===== src/rtl/vector_store_sequencer_pkg.sv =====
// Shared vector-datapath constants and the store sequencer state encoding.
package vec_pkg;
  localparam int LANES       = 4;
  localparam int LANE_W      = 32;
  localparam int VREG_W      = 128;
  localparam int VREG_ADDR_W = 5;

  typedef enum logic [1:0] {
    IDLE  = 2'd0,
    READ  = 2'd1,
    WRITE = 2'd2,
    DONE  = 2'd3
  } vst_state_t;
endpackage


===== src/rtl/vector_store_sequencer_if.sv =====
// Word-wide data memory write port with a ready handshake.
interface vector_store_sequencer_if #(
  parameter int ADDR_W = 32,
  parameter int LANE_W = vec_pkg::LANE_W
) ();
  logic              mem_write_enable;
  logic [ADDR_W-1:0] mem_addr;
  logic [LANE_W-1:0] mem_write_data;
  logic              mem_ready;

  modport master (output mem_write_enable, mem_addr, mem_write_data, input mem_ready);
  modport slave  (input mem_write_enable, mem_addr, mem_write_data, output mem_ready);
endinterface


===== src/rtl/vector_store_sequencer_lane_priority.sv =====
// Combinational lowest-set-bit finder over a lane mask.
module vec_lane_priority #(
  parameter int LANES = vec_pkg::LANES,
  parameter int IDX_W = (LANES > 1) ? $clog2(LANES) : 1
) (
  input  logic [LANES-1:0] mask,
  output logic [IDX_W-1:0] idx,
  output logic             valid
);
  // Scan from the top so the lowest set bit is the last one to win.
  always_comb begin
    idx   = '0;
    valid = 1'b0;
    for (int i = LANES - 1; i >= 0; i--) begin
      if (mask[i]) begin
        idx   = IDX_W'(i);
        valid = 1'b1;
      end
    end
  end
endmodule


===== src/rtl/vector_store_sequencer.sv =====
// Streams one vector register to memory as masked, ready-handshaked lane writes.
module vector_store_sequencer #(
  parameter int LANES  = vec_pkg::LANES,
  parameter int LANE_W = vec_pkg::LANE_W,
  parameter int ADDR_W = 32
) (
  input  logic                                clock,
  input  logic                                async_reset,
  input  logic                                start,
  input  logic [vec_pkg::VREG_ADDR_W-1:0]     src_reg,
  input  logic [ADDR_W-1:0]                   base_addr,
  input  logic [LANES-1:0]                    lane_mask,
  output logic [vec_pkg::VREG_ADDR_W-1:0]     rf_read_addr,
  input  logic [LANES*LANE_W-1:0]             rf_read_data,
  vector_store_sequencer_if.master            mem,
  output logic                                busy,
  output logic                                done
);
  import vec_pkg::*;

  localparam int IDX_W = (LANES > 1) ? $clog2(LANES) : 1;

  vst_state_t               state, next_state;
  logic [VREG_ADDR_W-1:0]   src_q;
  logic [ADDR_W-1:0]        base_q;
  logic [LANES-1:0]         mask_q, scan_mask;
  logic [LANES*LANE_W-1:0]  buffer;
  logic [IDX_W-1:0]         idx_q, scan_idx;
  logic                     scan_valid;
  logic                     in_write;

  // In WRITE the finder looks past the lane currently on the bus, so the
  // next index is ready the moment the current write is accepted.
  vec_lane_priority #(.LANES(LANES), .IDX_W(IDX_W)) u_prio (
    .mask  (scan_mask),
    .idx   (scan_idx),
    .valid (scan_valid)
  );

  always_comb begin
    next_state = state;
    scan_mask  = mask_q;
    case (state)
      IDLE:  if (start) next_state = READ;
      READ:  next_state = scan_valid ? WRITE : DONE;
      WRITE: begin
        scan_mask = mask_q & ~(LANES'(1) << idx_q);
        if (mem.mem_ready) next_state = scan_valid ? WRITE : DONE;
      end
      DONE:    next_state = IDLE;
      default: next_state = IDLE;
    endcase
  end

  always_ff @(posedge clock or negedge async_reset) begin
    if (!async_reset) begin
      state  <= IDLE;
      src_q  <= '0;
      base_q <= '0;
      mask_q <= '0;
      buffer <= '0;
      idx_q  <= '0;
    end else begin
      state <= next_state;
      case (state)
        IDLE: if (start) begin
          src_q  <= src_reg;
          base_q <= base_addr;
          mask_q <= lane_mask;
        end
        READ: begin
          buffer <= rf_read_data;
          idx_q  <= scan_idx;
        end
        WRITE: if (mem.mem_ready) begin
          mask_q <= scan_mask;
          idx_q  <= scan_idx;
        end
        default: ;
      endcase
    end
  end

  // Outputs decode from registered state only, so a reset clears them at once.
  assign in_write             = (state == WRITE);
  assign busy                 = (state != IDLE);
  assign done                 = (state == DONE);
  assign rf_read_addr         = src_q;
  assign mem.mem_write_enable = in_write;
  assign mem.mem_addr         = in_write ? base_q + (ADDR_W'(idx_q) << 2) : '0;
  assign mem.mem_write_data   = in_write ? buffer[idx_q*LANE_W +: LANE_W] : '0;
endmodule


===== src/flat_wrapper.sv =====
// flat-port wrapper written by rule: the top's interface ports become plain ports
module vector_store_sequencer_flat import vec_pkg::*;
#(
  parameter int LANES  = vec_pkg::LANES,
  parameter int LANE_W = vec_pkg::LANE_W,
  parameter int ADDR_W = 32
)
  (clock, async_reset, start, src_reg, base_addr, lane_mask, rf_read_addr, rf_read_data, busy, done, mem_mem_write_enable, mem_mem_addr, mem_mem_write_data, mem_mem_ready);
  vector_store_sequencer_if #(.ADDR_W(ADDR_W), .LANE_W(LANE_W)) mem_i ();
  input  logic clock;
  input  logic async_reset;
  input  logic start;
  input  logic [vec_pkg::VREG_ADDR_W-1:0] src_reg;
  input  logic [ADDR_W-1:0] base_addr;
  input  logic [LANES-1:0] lane_mask;
  output logic [vec_pkg::VREG_ADDR_W-1:0] rf_read_addr;
  input  logic [LANES*LANE_W-1:0] rf_read_data;
  output logic busy;
  output logic done;
  output wire logic [$bits(mem_i.mem_write_enable)-1:0] mem_mem_write_enable;
  output wire logic [$bits(mem_i.mem_addr)-1:0] mem_mem_addr;
  output wire logic [$bits(mem_i.mem_write_data)-1:0] mem_mem_write_data;
  input wire logic [$bits(mem_i.mem_ready)-1:0] mem_mem_ready;
  assign mem_mem_write_enable = mem_i.mem_write_enable;
  assign mem_mem_addr = mem_i.mem_addr;
  assign mem_mem_write_data = mem_i.mem_write_data;
  assign mem_i.mem_ready = mem_mem_ready;
  vector_store_sequencer #(.LANES(LANES), .LANE_W(LANE_W), .ADDR_W(ADDR_W)) u_core (.clock(clock), .async_reset(async_reset), .start(start), .src_reg(src_reg), .base_addr(base_addr), .lane_mask(lane_mask), .rf_read_addr(rf_read_addr), .rf_read_data(rf_read_data), .mem(mem_i), .busy(busy), .done(done));
endmodule

===== config.mk =====
export PLATFORM = ihp-sg13g2
export DESIGN_NAME = vector_store_sequencer_flat
export DESIGN_NICKNAME = d
export VERILOG_FILES = /design/src/rtl/vector_store_sequencer_pkg.sv /design/src/rtl/vector_store_sequencer_if.sv /design/src/rtl/vector_store_sequencer_lane_priority.sv /design/src/rtl/vector_store_sequencer.sv /design/src/flat_wrapper.sv
export SDC_FILE = /design/constraint.sdc
export NUM_CORES = 1
export LEC_CHECK = 0
export BUFFER_PORTS_ARGS = -buffer_cell sg13g2_buf_2
export CORE_MARGIN = 24
export CORE_UTILIZATION = 55
export DETAILED_ROUTE_END_ITERATION = 8
export GPL_TIMING_DRIVEN = 0
export PLACE_DENSITY_LB_ADDON = 0.08
export SLEW_MARGIN = 10
export SYNTH_ARGS = -nofsm -noshare
export SYNTH_HDL_FRONTEND = slang
export SYNTH_SLANG_ARGS = --single-unit

===== constraint.sdc =====
create_clock -name clock -period 2.4 [get_ports clock]
set_input_delay 0.24 -clock clock [delete_from_list [all_inputs] [get_ports clock]]
set_output_delay 0.24 -clock clock [all_outputs]
set_load 0.05 [all_outputs]

=== Word level (Yosys, flattened, before mapping) ===
Cells that the tools add are included.
W data, S select, Z words.

* Output and inout port bits: 72
* Logic and storage cells: 44
* Input port bits: 173
* Flip-flop bits (word level): 173

* Equal/unequal tests: 5
* Add/sub/neg operators: 1
* Mux-type cells: 20
* Reduce and logical (&&, ||, !) cells: 8
* Bitwise gates (word level): 2
* Shift-type cells: 2

{| class="wikitable"
|+ Operators with widths
! kind !! number
|-
| $shiftx A128 B8 Y32 || 1
|-
| $mux W32 || 2
|-
| $add A32 B4 Y32 || 1
|-
| $mux W2 || 7
|-
| $mux W4 || 3
|-
| $pmux W2 S4 || 1
|-
| $pmux W4 S2 || 1
|-
| $reduce_and A2 Y1 || 3
|-
| $reduce_bool A2 Y1 || 3
|-
| $mux W1 || 5
|-
| $and A4 B4 Y4 || 1
|-
| $eq A2 B2 Y1 const B || 2
|-
| $ne A2 B2 Y1 const B || 2
|-
| $not A4 Y4 || 1
|-
| $pmux W2 S2 || 1
|-
| $shl A1 B2 Y4 const A || 1
|-
| $reduce_and A3 Y1 || 1
|-
| $eq A2 B1 Y1 const B || 1
|-
| $logic_not A2 Y1 || 1
|}

=== Logic depth before layout (Yosys ltp) ===
Gate-level depths: netlist of the first run.

* Word-level depth: 11
* Gate-level depth with buffers: 8
* Mapped depth without buffers: 5

=== Modules after synthesis ===
A second synthesis of the first run with hierarchy kept.

* Cell total of the unflattened synthesis: 652
* Area total of the unflattened synthesis: 15531.1 µm²

{| class="wikitable"
|+ Modules (own cells, without submodules)
! module !! instances !! sequential area each (µm²) !! area each (µm²) !! cells each
|-
| vector_store_sequencer || 1 || 8475.1 || 15469.4 || 646
|-
| vec_lane_priority || 1 || 0.0 || 61.7 || 6
|}

=== Worst setup path after synthesis of the first run ===
OpenSTA, ideal clock, no wires.

* Kind: reg-to-output
* From: register u_core.idx_q[1]
* To: output port mem_mem_addr[27]
* Stages on the path, launching flop included: 9
* Path buffers: 4
* Data required time: 2160 ps
* Arrival: 1278 ps
* Path slack: 882 ps
* Path through: dfrbpq_1 buf_8 a22oi_1 buf_4 or4_1 buf_8 buf_8 or3_1 a21oi_1

* Longest elaborated chain between the ends: 2

{| class="wikitable"
|+ RTL lines
! item !! RTL line !! source
|-
| start, declared || vector_store_sequencer.sv:28 || <nowiki>logic [IDX_W-1:0] idx_q, scan_idx;</nowiki>
|-
| start signal, assigned || vector_store_sequencer.sv:73 || <nowiki>idx_q <= scan_idx;</nowiki>
|-
| start signal, assigned || vector_store_sequencer.sv:77 || <nowiki>idx_q <= scan_idx;</nowiki>
|-
| $add A32 B4 Y32 || vector_store_sequencer.sv:90 || <nowiki>assign mem.mem_addr = in_write ? base_q + (ADDR_W'(idx_q) << 2) : '0;</nowiki>
|-
| $mux W32 || vector_store_sequencer.sv:90 ||
|-
| end, declared || flat_wrapper.sv:21 || <nowiki>output wire logic [$bits(mem_i.mem_addr)-1:0] mem_mem_addr;</nowiki>
|}

No other way between the ends.

=== Worst setup path in the final report of the first run ===
* From: register u_core.idx_q[0]
* To: output port mem_mem_write_data[26]

* Longest elaborated chain between the ends: 2

{| class="wikitable"
|+ RTL lines
! item !! RTL line !! source
|-
| $shiftx A128 B8 Y32 || vector_store_sequencer.sv:91 || <nowiki>assign mem.mem_write_data = in_write ? buffer[idx_q*LANE_W +: LANE_W] : '0;</nowiki>
|-
| $mux W32 || vector_store_sequencer.sv:91 ||
|-
| end, declared || flat_wrapper.sv:22 || <nowiki>output wire logic [$bits(mem_i.mem_write_data)-1:0] mem_mem_write_data;</nowiki>
|}

No other way between the ends.

==> flow_summary.json, run 1 <==
{
  "outcome": "complete, but fails checks",
  "violations": "max-fanout violations",
  "track_usage": 0.106,
  "multi_input_area_mm2": 0.00643,
  "gp_congestion": 0.575,
  "fin_nets": 1197,
  "final_antenna_net_count": 0,
  "cts.sinks": 173,
  "postSynthNetCount": 829,
  "drt-metal2-wl_um": 20900,
  "synth_ff_type": "dfrbpq_1",
  "drc": 0,
  "wl_metal4_um": 541,
  "syn_avg_cell_area_um2": 23.8,
  "maxCapViolCount": 0,
  "insertedDiodeCount": 0,
  "areaGrowthSynthToFinish_pct": 27.9,
  "min_period_ps": 2300,
  "nWellTaps": 0,
  "netlist_area_mm2": 0.0156,
  "slew_headroom": 0.857,
  "port_buffers": 244,
  "ios": 245,
  "initial_core_util": 0.571,
  "crit_type": "reg -> out",
  "worstPathArrival_ps": 2060,
  "yosys_warnings": 1,
  "numCtsBuffers": 49,
  "dieArea_mm2": 0.0469,
  "endpoint_kind": "primary output",
  "total_power_mw": 15.0,
  "grt_pass1_vias": 6991,
  "worstReg2RegEnd": "u_core.buffer[120]",
  "drt_iter0_markers": 276,
  "vias": 6485,
  "grt_max_degree": 17,
  "cts_tree": "built",
  "wl_per_cell_um": 37.1,
  "synth_seq_cells": 173,
  "reg2reg_from": "u_core.state[0]",
  "wl_um": 38400,
  "finClkSkew_ps": 15.6,
  "antenna_found_initial": 0,
  "clk_latency_ps": 380,
  "max_freq_ghz": 0.435,
  "drv_fanout": 1,
  "filler_cell_count": 1114,
  "layout-drive-gt1-share": 0.345,
  "drtPass1Iterations": 4,
  "grt_pass1_wl_um": 55700,
  "critical_path_required_ps": 2160,
  "worstSetupStartpointType": "register",
  "ir_worst_vdd_mv": 5.12,
  "htree_levels": 5,
  "cp_max_fo": 8,
  "hp-class": "in -> reg",
  "min_to": "u_core.buffer[5]",
  "p_leak_nw": 639,
  "syn-instance-count": 656,
  "overflow": 0,
  "highest_layer": "Metal4",
  "setup_viol": 0,
  "regArea_mm2": 0.00848,
  "clockBufferDepth": 3,
  "hold_start": "rf_read_data[5]",
  "finalHoldViolCount": 0,
  "vias_per_cell": 6.27,
  "post-cts-setup-buffers": 0,
  "max_slew.worst_pin.slew_ps": 360,
  "grt_setup_unrepaired": "false",
  "final_common_cell": "buf_2",
  "r2r_cells": 8,
  "clk_pin_slew_ps": 30,
  "cts-root-buf": "buf_8",
  "yosysUniqueCellTypes": 33,
  "die_w_um": 217,
  "maxSlewViolCount": 0,
  "fin_cells": 1035,
  "mostFrequentLayoutCells": "buf_2 (284), mux2_1 (182), dfrbpq_1 (173), buf_1 (73), and2_1 (49)",
  "dp.cells": 968,
  "min_path_cells": 2,
  "place_hpwl_um": 30400,
  "yosysSeqAreaShare": 0.542,
  "post-route-period-util": 0.958,
  "wl_metal3_um": 16900,
  "rows": 43,
  "p_per_area_mw_per_mm2": 748,
  "ff2ff_setup_slack_ps": 760,
  "core_area_mm2": 0.0274,
  "die_h_um": 217
}
-- worst max-delay path, stage by stage (launching register included) --
cell	delay, ps
dfrbpq_1	180
buf_8	80
buf_4	110
buf_1	310
buf_2	180
buf_1	290
mux4_1	320
and2_1	90
buf_2	130
-- cell usage after synthesis, types with 7 or more instances --
master / instances / share of area
xnor2_1: 7 / 0.0065
nand2b_1: 7 / 0.0041
nand2_1: 15 / 0.0070
inv_1: 19 / 0.0066
or3_1: 8 / 0.0065
nor2_1: 25 / 0.012
nand3_1: 7 / 0.0041
mux2_1: 182 / 0.21
dfrbpq_1: 173 / 0.54
mux4_1: 32 / 0.078
buf_2: 37 / 0.021
a21oi_1: 18 / 0.010
nor3_2: 7 / 0.0073
and2_1: 49 / 0.028
o21ai_1: 16 / 0.0093
buf_1: 8 / 0.0037
-- stage by stage --
step                      worst slack, ps  cell area [um2]  setup TNS (ps)  utilization  hold WS (ps)
after floorplan                       882            15600               0            -           284
after global placement               -125            17900          -13660        0.652           299
after detailed placement              313            18300               0        0.670           309
after CTS                            78.3            19900               0        0.728          29.1
after global routing                 9.58            20000               0        0.731         0.906
final                                 100            20000               0        0.731          52.1
-- state kept, by name (all words and copies together) (netlist names) --
register / flops
u_core.base_q: 32
u_core.buffer: 128
u_core.idx_q: 2
u_core.mask_q: 4
u_core.rf_read_addr: 5
u_core.state: 2
-- logic make-up (layout without fill, tap and decap cells) --
logic type                after synthesis  after routing  synth area share
AOI/OAI and AO/OA                      38             38            0.0228
buffers and inverters                  76            455            0.0468
and+or+nand+nor                       148            148            0.0929
muxes                                 214            214             0.289
DFF                                   173            173             0.542
xor gates and xnor gates                7              7           0.00650
-- worst max path at each step --
stage	startpoint	end	slack [ps]	cells after the start
floorplan	u_core.idx_q[1]	mem_mem_addr[27]	880	8
global placement	async_reset	u_core.buffer[124]	-130	1
detailed placement	u_core.idx_q[0]	mem_mem_write_data[11]	310	8
CTS	u_core.idx_q[0]	mem_mem_write_data[28]	80	8
global route	u_core.idx_q[0]	mem_mem_write_data[30]	10	8
finish	u_core.idx_q[0]	mem_mem_write_data[26]	100	8
-- layout make-up --
cell class | count | area share
Multi-Input combinational cell | 407 | 0.322
Clock buffer | 49 | 0.0752
Inverter | 20 | 0.00553
Sequential cell | 173 | 0.424
Clock inverter | 13 | 0.00354
Buffer | 56 | 0.0310
Timing Repair Buffer | 317 | 0.140
-- layer usage --
layer / global-route usage / up-vias
Metal2: 0.267 / 3128
Metal4: 0 / 0
Metal3: 0.167 / 95
Metal5: 0 / -
Metal1: - / 3262
-- what timing repair did --
item	in CTS	in global routing
hold buffers	0	5
gates resized for setup	2	1
endpoints found under the hold margin	0	5
pin swaps	0	0
setup endpoints to repair	16	7
-- power by group --
part	internal (mW)	switching (mW)	total, mW
registers	5.92	0.582	6.50
clock network	1.99	0.970	2.96
logic	2.67	2.83	5.50
total	10.6	4.38	15.0
(Power assumes the default switching activity.)
==> run 2: changes to the inputs <==
--- a/config.mk
+++ b/config.mk
@@ -8,10 +8,12 @@
 export BUFFER_PORTS_ARGS = -buffer_cell sg13g2_buf_2
 export CORE_MARGIN = 24
 export CORE_UTILIZATION = 55
+export CTS_CLUSTER_SIZE = 7
 export DETAILED_ROUTE_END_ITERATION = 8
 export GPL_TIMING_DRIVEN = 0
 export PLACE_DENSITY_LB_ADDON = 0.08
 export SLEW_MARGIN = 10
 export SYNTH_ARGS = -nofsm -noshare
 export SYNTH_HDL_FRONTEND = slang
+export SYNTH_HIERARCHICAL = 1
 export SYNTH_SLANG_ARGS = --single-unit
==> run 2 against run 1 <==
Effect of this change: the run still ends with max-fanout violations unresolved; sequential power is essentially flat; utilization shrank 0.50 points; setup slack gained 120 ps; routed wire length shrank 0.98%; non-clock buffer count shrank 2; total power shrank 0.99%; via count grew 0.19%; first-iteration DRC count grew 16%; combinational power shrank 2%; critical path type unchanged; largest cell class unchanged.
==> flow_summary.json, run 2 <==
{
  "vias_per_cell": 6.33,
  "fin_tns_setup_ps": 0,
  "die_h_um": 216,
  "slowest_stage": "buf_1",
  "insertedDiodeCount": 0,
  "dieArea_mm2": 0.0467,
  "fin_nets": 1188,
  "synth_seq_cells": 173,
  "endpoint_kind": "primary output",
  "worstSetupStartpointType": "register",
  "areaGrowthSynthToFinish_pct": 27.6,
  "numCtsBuffers": 49,
  "drtPass1Iterations": 4,
  "drt-metal2-wl_um": 20000,
  "hp-class": "in -> reg",
  "synth_ff_type": "dfrbpq_1",
  "yosysMostFrequentCell": "mux2_1",
  "fin_cells": 1026,
  "yosysSeqAreaShare": 0.546,
  "synth_top_area_share": 0.546,
  "syn_avg_cell_area_um2": 23.8,
  "crit_top_cell": "buf_2",
  "clockBufferDepth": 3,
  "dpl-instance-area_mm2": 0.0182,
  "path_cells": "buf_2, nand2b_1, buf_2, inv_1, buf_2, buf_1, buf_2, buf_1, and2_1, buf_2",
  "highest_layer": "Metal5",
  "netlist_area_mm2": 0.0155,
  "outcome": "complete, but fails checks",
  "finalHoldViolCount": 0,
  "clk_latency_ps": 370,
  "yosys_warnings": 5,
  "top_register": "u_core/buffer",
  "worstPathArrival_ps": 1940,
  "synth.top_cells.by_count": "mux2_1 (176), dfrbpq_1 (173), and2_1 (51), buf_2 (41), mux4_1 (32)",
  "total_power_mw": 14.8,
  "grt_setup_unrepaired": "false",
  "overflow": 0,
  "cts.sinks": 173,
  "slew_headroom": 0.805,
  "drc": 0,
  "critPathMaxStageDelay_ps": 210,
  "core_area_mm2": 0.0273,
  "finClkSkew_ps": 6.74,
  "ios": 245,
  "critical_path_required_ps": 2160,
  "mostFrequentLayoutCells": "buf_2 (286), mux2_1 (176), dfrbpq_1 (173), buf_1 (79), and2_1 (51)",
  "clk_pin_slew_ps": 30,
  "ir_worst_vdd_mv": 13.5,
  "largest_reg_flops": 128,
  "filler_cell_count": 1145,
  "final_common_cell": "buf_2",
  "drv_fanout": 1,
  "grt_pass1_wl_um": 56000,
  "wl_metal4_um": 672,
  "grt_max_degree": 17,
  "initial_core_util": 0.569,
  "vias": 6497,
  "wl_metal3_um": 17300,
  "crit_type": "reg -> out",
  "nWellTaps": 0,
  "drt_iter0_markers": 320,
  "postSynthNetCount": 825,
  "grt_pass1_vias": 7152,
  "max_slew.worst_pin.slew_ps": 488,
  "syn-instance-count": 652,
  "p_per_area_mw_per_mm2": 748,
  "wl_per_cell_um": 37.0,
  "port_buffers": 244,
  "setup_viol": 0,
  "cts_tree": "built",
  "max_freq_ghz": 0.459,
  "final_antenna_net_count": 0,
  "final_cell_area_mm2": 0.0198,
  "cp_top_family": "buffers and inverters",
  "cts-root-buf": "buf_8",
  "layout-drive-gt1-share": 0.344,
  "gp_congestion": 0.569,
  "post-route-period-util": 0.908,
  "die_w_um": 216,
  "yosys.area.top_type": "dfrbpq_1",
  "yosysUniqueCellTypes": 34,
  "p_leak_nw": 638,
  "min_period_ps": 2180,
  "antenna_found_initial": 0,
  "track_usage": 0.106,
  "violations": "max-fanout violations",
  "rows": 43,
  "htree_levels": 5,
  "wl_um": 38000,
  "place_hpwl_um": 30500,
  "maxCapViolCount": 0,
  "dp.cells": 964,
  "crit_buf_inv": 8,
  "synthTopCellsByArea": "dfrbpq_1 (55%), mux2_1 (21%), mux4_1 (7.9%)",
  "maxSlewViolCount": 0,
  "cp_max_fo": 8
}
## run 2: cell count changes after synthesis, moves of 4 or more
cell     change
mux2_1       -6
nand4_1      +6
nor2_1       -6
nand2_1      -5
nor3_2       -5
buf_1        +4
buf_2        +4
inv_1        -4
o21ai_1      +4
## run 2: path summary, 6_finish.rpt
check / cells past startpoint / to / slack (ps) / from
max in group asynchronous: 5 / u_core/buffer[28] / 1370 / async_reset
hold reg to reg: 2 / u_core/mask_q[3] / 310 / u_core/mask_q[3]
setup / recovery: 10 / mem_mem_write_data[3] / 220 / u_core/state[0]
min in group asynchronous: 3 / u_core/buffer[6] / 400 / async_reset
hold / removal: 2 / u_core/buffer[71] / 60 / rf_read_data[71]
setup reg to reg: 12 / u_core/state[0] / 480 / u_core/idx_q[0]
## run 2: per-stage QoR
stage	util	hold slack (ps)	worst slack, ps
6_report	0.726	60.5	220
5_1_grt	0.726	28.6	25.3
4_1_cts	0.726	37.5	60.8
3_5_place_dp	0.668	300	327
3_3_place_gp	0.650	288	-116
2_1_floorplan	-	274	865
## run 2: power breakdown
| part | internal [mW] | switching (mW) | total [mW] |
|---|---|---|---|
| clock | 1.99 | 0.955 | 2.95 |
| sequential | 5.92 | 0.573 | 6.49 |
| combinational | 2.60 | 2.78 | 5.38 |
## run 2: routing by layer
layer,global-route usage,vias up
Metal5,0,-
Metal2,0.261,3109
Metal1,-,3259
Metal3,0.172,127
Metal4,0.00148,2
## run 2: layout make-up
type                            count  area, um2  share of cell area
Buffer                             59        573              0.0289
Clock buffer                       49       1500              0.0759
Clock inverter                     13       70.8             0.00357
Inverter                           15       81.6             0.00412
Multi-Input combinational cell    405       6400               0.323
Sequential cell                   173       8480               0.428
Timing Repair Buffer              312       2710               0.137
## run 2: worst reg2reg max path: cells and delay by family, from the launching register on
| family | cells | stage delay (ps) |
|---|---|---|
| DFF | 1 | 170 |
| AOI/OAI and AO/OA | 2 | 170 |
| buffers and inverters | 5 | 860 |
| and+or+nand+nor | 5 | 610 |
## run 2: cells by family after synthesis
group	count (synthesis)	share of synthesized area
flip-flops	173	0.546
XOR/XNOR	7	0.00654
buffers and inverters	74	0.0422
multiplexers	209	0.285
AND/OR/NAND/NOR	149	0.0960
AO/OA/AOI/OAI	40	0.0242
## run 2: what timing repair did
| action | in CTS | in global routing |
|---|---|---|
| resized for setup | 0 | 1 |
| endpoints found under the setup margin | 0 | 3 |
| setup buffers | 0 | 0 |
| hold buffers | 0 | 0 |
==> run 3: changes to the inputs <==
--- a/config.mk
+++ b/config.mk
@@ -7,7 +7,7 @@
 export LEC_CHECK = 0
 export BUFFER_PORTS_ARGS = -buffer_cell sg13g2_buf_2
 export CORE_MARGIN = 24
-export CORE_UTILIZATION = 55
+export CORE_UTILIZATION = 45
 export CTS_CLUSTER_SIZE = 7
 export DETAILED_ROUTE_END_ITERATION = 8
 export GPL_TIMING_DRIVEN = 0
==> run 3 against run 2 <==
Effect of this change: the run still ends with max-fanout violations unresolved; sequential share of layout area stayed put; largest cell class unchanged; non-clock buffer count unchanged; via count decreased by 1.2%; final cell count unchanged.
==> flow_summary.json, run 3 (synthesized netlist as in run 2, its figures left out) <==
{
  "die_w_um": 234,
  "worstReg2RegEnd": "u_core/state[0]",
  "r2r_cells": 12,
  "hp-class": "in -> reg",
  "areaGrowthSynthToFinish_pct": 27.6,
  "numCtsBuffers": 49,
  "cts-root-buf": "buf_8",
  "cts.sinks": 173,
  "cts_tree": "built",
  "antenna_found_initial": 0,
  "grt_pass1_vias": 7142,
  "total_power_mw": 14.8,
  "drt_iter0_markers": 273,
  "wl_per_cell_um": 38.8,
  "p_per_area_mw_per_mm2": 748,
  "grt_max_degree": 17,
  "worstSetupStartpointType": "register",
  "ff2ff_setup_slack_ps": 410,
  "path_cells": "buf_2, buf_2, buf_2, buf_2, buf_1, mux4_1, and2_1, buf_2",
  "finClkSkew_ps": 2.39,
  "critPathMaxStageDelay_ps": 310,
  "violations": "max-fanout violations",
  "drc": 0,
  "drt-metal2-wl_um": 21600,
  "clockBufferDepth": 3,
  "ios": 245,
  "filler_cell_count": 1716,
  "wl_metal3_um": 17600,
  "insertedDiodeCount": 0,
  "fin_nets": 1188,
  "dpl-instance-area_mm2": 0.0182,
  "die_h_um": 234,
  "final_util": 0.588,
  "cp-endpoint": "mem_mem_write_data[30]",
  "grt_setup_unrepaired": "false",
  "max_slew.worst_pin.slew_ps": 481,
  "outcome": "complete, but fails checks",
  "final_common_cell": "buf_2",
  "place_hpwl_um": 32100,
  "post-cts-setup-buffers": 0,
  "nWellTaps": 0,
  "critical_path_required_ps": 2160,
  "largest_reg_flops": 128,
  "endpoint_kind": "primary output",
  "fin_tns_setup_ps": 0,
  "slew_headroom": 0.808,
  "mostFrequentLayoutCells": "buf_2 (286), mux2_1 (176), dfrbpq_1 (173), buf_1 (79), and2_1 (51)",
  "crit_buf_inv": 6,
  "setup_viol": 0,
  "reg2reg_from": "u_core/idx_q[0]",
  "initial_core_util": 0.461,
  "max_freq_ghz": 0.443,
  "clk_latency_ps": 370,
  "wl_metal4_um": 573,
  "highest_layer": "Metal4",
  "dieArea_mm2": 0.0547,
  "dp.cells": 964,
  "layout-drive-gt1-share": 0.344,
  "grt_pass1_wl_um": 57600,
  "critical_path.startpoint": "u_core/idx_q[0]",
  "post-route-period-util": 0.941,
  "drv_fanout": 1,
  "core_area_mm2": 0.0337,
  "cp.depth": 8,
  "maxSlewViolCount": 0,
  "crit_type": "reg -> out",
  "port_buffers": 244,
  "htree_levels": 5,
  "min_period_ps": 2260,
  "cp_max_fo": 8,
  "gp_congestion": 0.587,
  "rows": 48,
  "finalHoldViolCount": 0,
  "overflow": 0,
  "ctsHoldBuffers": 0,
  "track_usage": 0.0956,
  "vias_per_cell": 6.26,
  "fin_cells": 1026,
  "p_leak_nw": 1020,
  "crit_top_cell": "buf_2",
  "drtPass1Iterations": 4,
  "worstPathArrival_ps": 2020,
  "slowest_stage": "mux4_1",
  "final_cell_area_mm2": 0.0198,
  "vias": 6418,
  "maxCapViolCount": 0,
  "final_antenna_net_count": 0,
  "ir_worst_vdd_mv": 7.20,
  "clk_pin_slew_ps": 30,
  "cp_top_family": "buffers and inverters",
  "top_register": "u_core/buffer",
  "wl_um": 39800
}
==> run 3: cell counts in the layout (fill, tap and decap cells not counted) <==
Identical to the previous run, type by type.
==> run 3: repair_timing <==
item / CTS / global route
setup endpoints to repair: 3 / 0
endpoints found under the hold margin: 0 / 0
gates resized for setup: 1 / 0
==> run 3: worst reg2reg max path, delay by kind of cell, from the launching register on <==
family	cells	stage delay (ps)
flip-flops	1	170
AND/OR/NAND/NOR	5	590
AO/OA/AOI/OAI	2	160
buffers and inverters	5	950
==> run 3: layout make-up <==
type / count / area, um2 / share of cell area
Sequential cell: 173 / 8480 / 0.428
Multi-Input combinational cell: 405 / 6400 / 0.323
Timing Repair Buffer: 312 / 2710 / 0.137
Clock buffer: 49 / 1500 / 0.0759
Buffer: 59 / 573 / 0.0289
Inverter: 15 / 81.6 / 0.00412
Clock inverter: 13 / 70.8 / 0.00357
==> run 3: per-stage QoR <==
stage                     setup WS (ps)  hold slack, ps
after detailed placement            271             292
after CTS                           109            32.3
after floorplan                     865             274
after global routing               9.29            25.3
final                               143            58.4
after global placement             -191             287
==> run 3: routing by layer <==
metal   up-vias  global-route usage
Metal4        0                   0
Metal5        -                   0
Metal1     3249                   -
Metal3      101               0.150
Metal2     3068               0.242
==> run 3: report_power, final <==
part	internal, mW	switching (mW)
logic	2.60	2.79
clock network	1.99	0.956
registers	5.92	0.557
==> run 3: worst min-delay path by stage <==
stage | cells past startpoint | slack [ps] | startpoint | to
final | 2 | 60 | rf_read_data[5] | u_core/buffer[5]
after global routing | 2 | 30 | rf_read_data[56] | u_core/buffer[56]
after CTS | 2 | 30 | rf_read_data[55] | u_core/buffer[55]
after detailed placement | 2 | 290 | u_core/mask_q[1] | u_core/mask_q[1]
after global placement | 2 | 290 | u_core/mask_q[3] | u_core/mask_q[3]
after floorplan | 2 | 270 | u_core/mask_q[3] | u_core/mask_q[3]
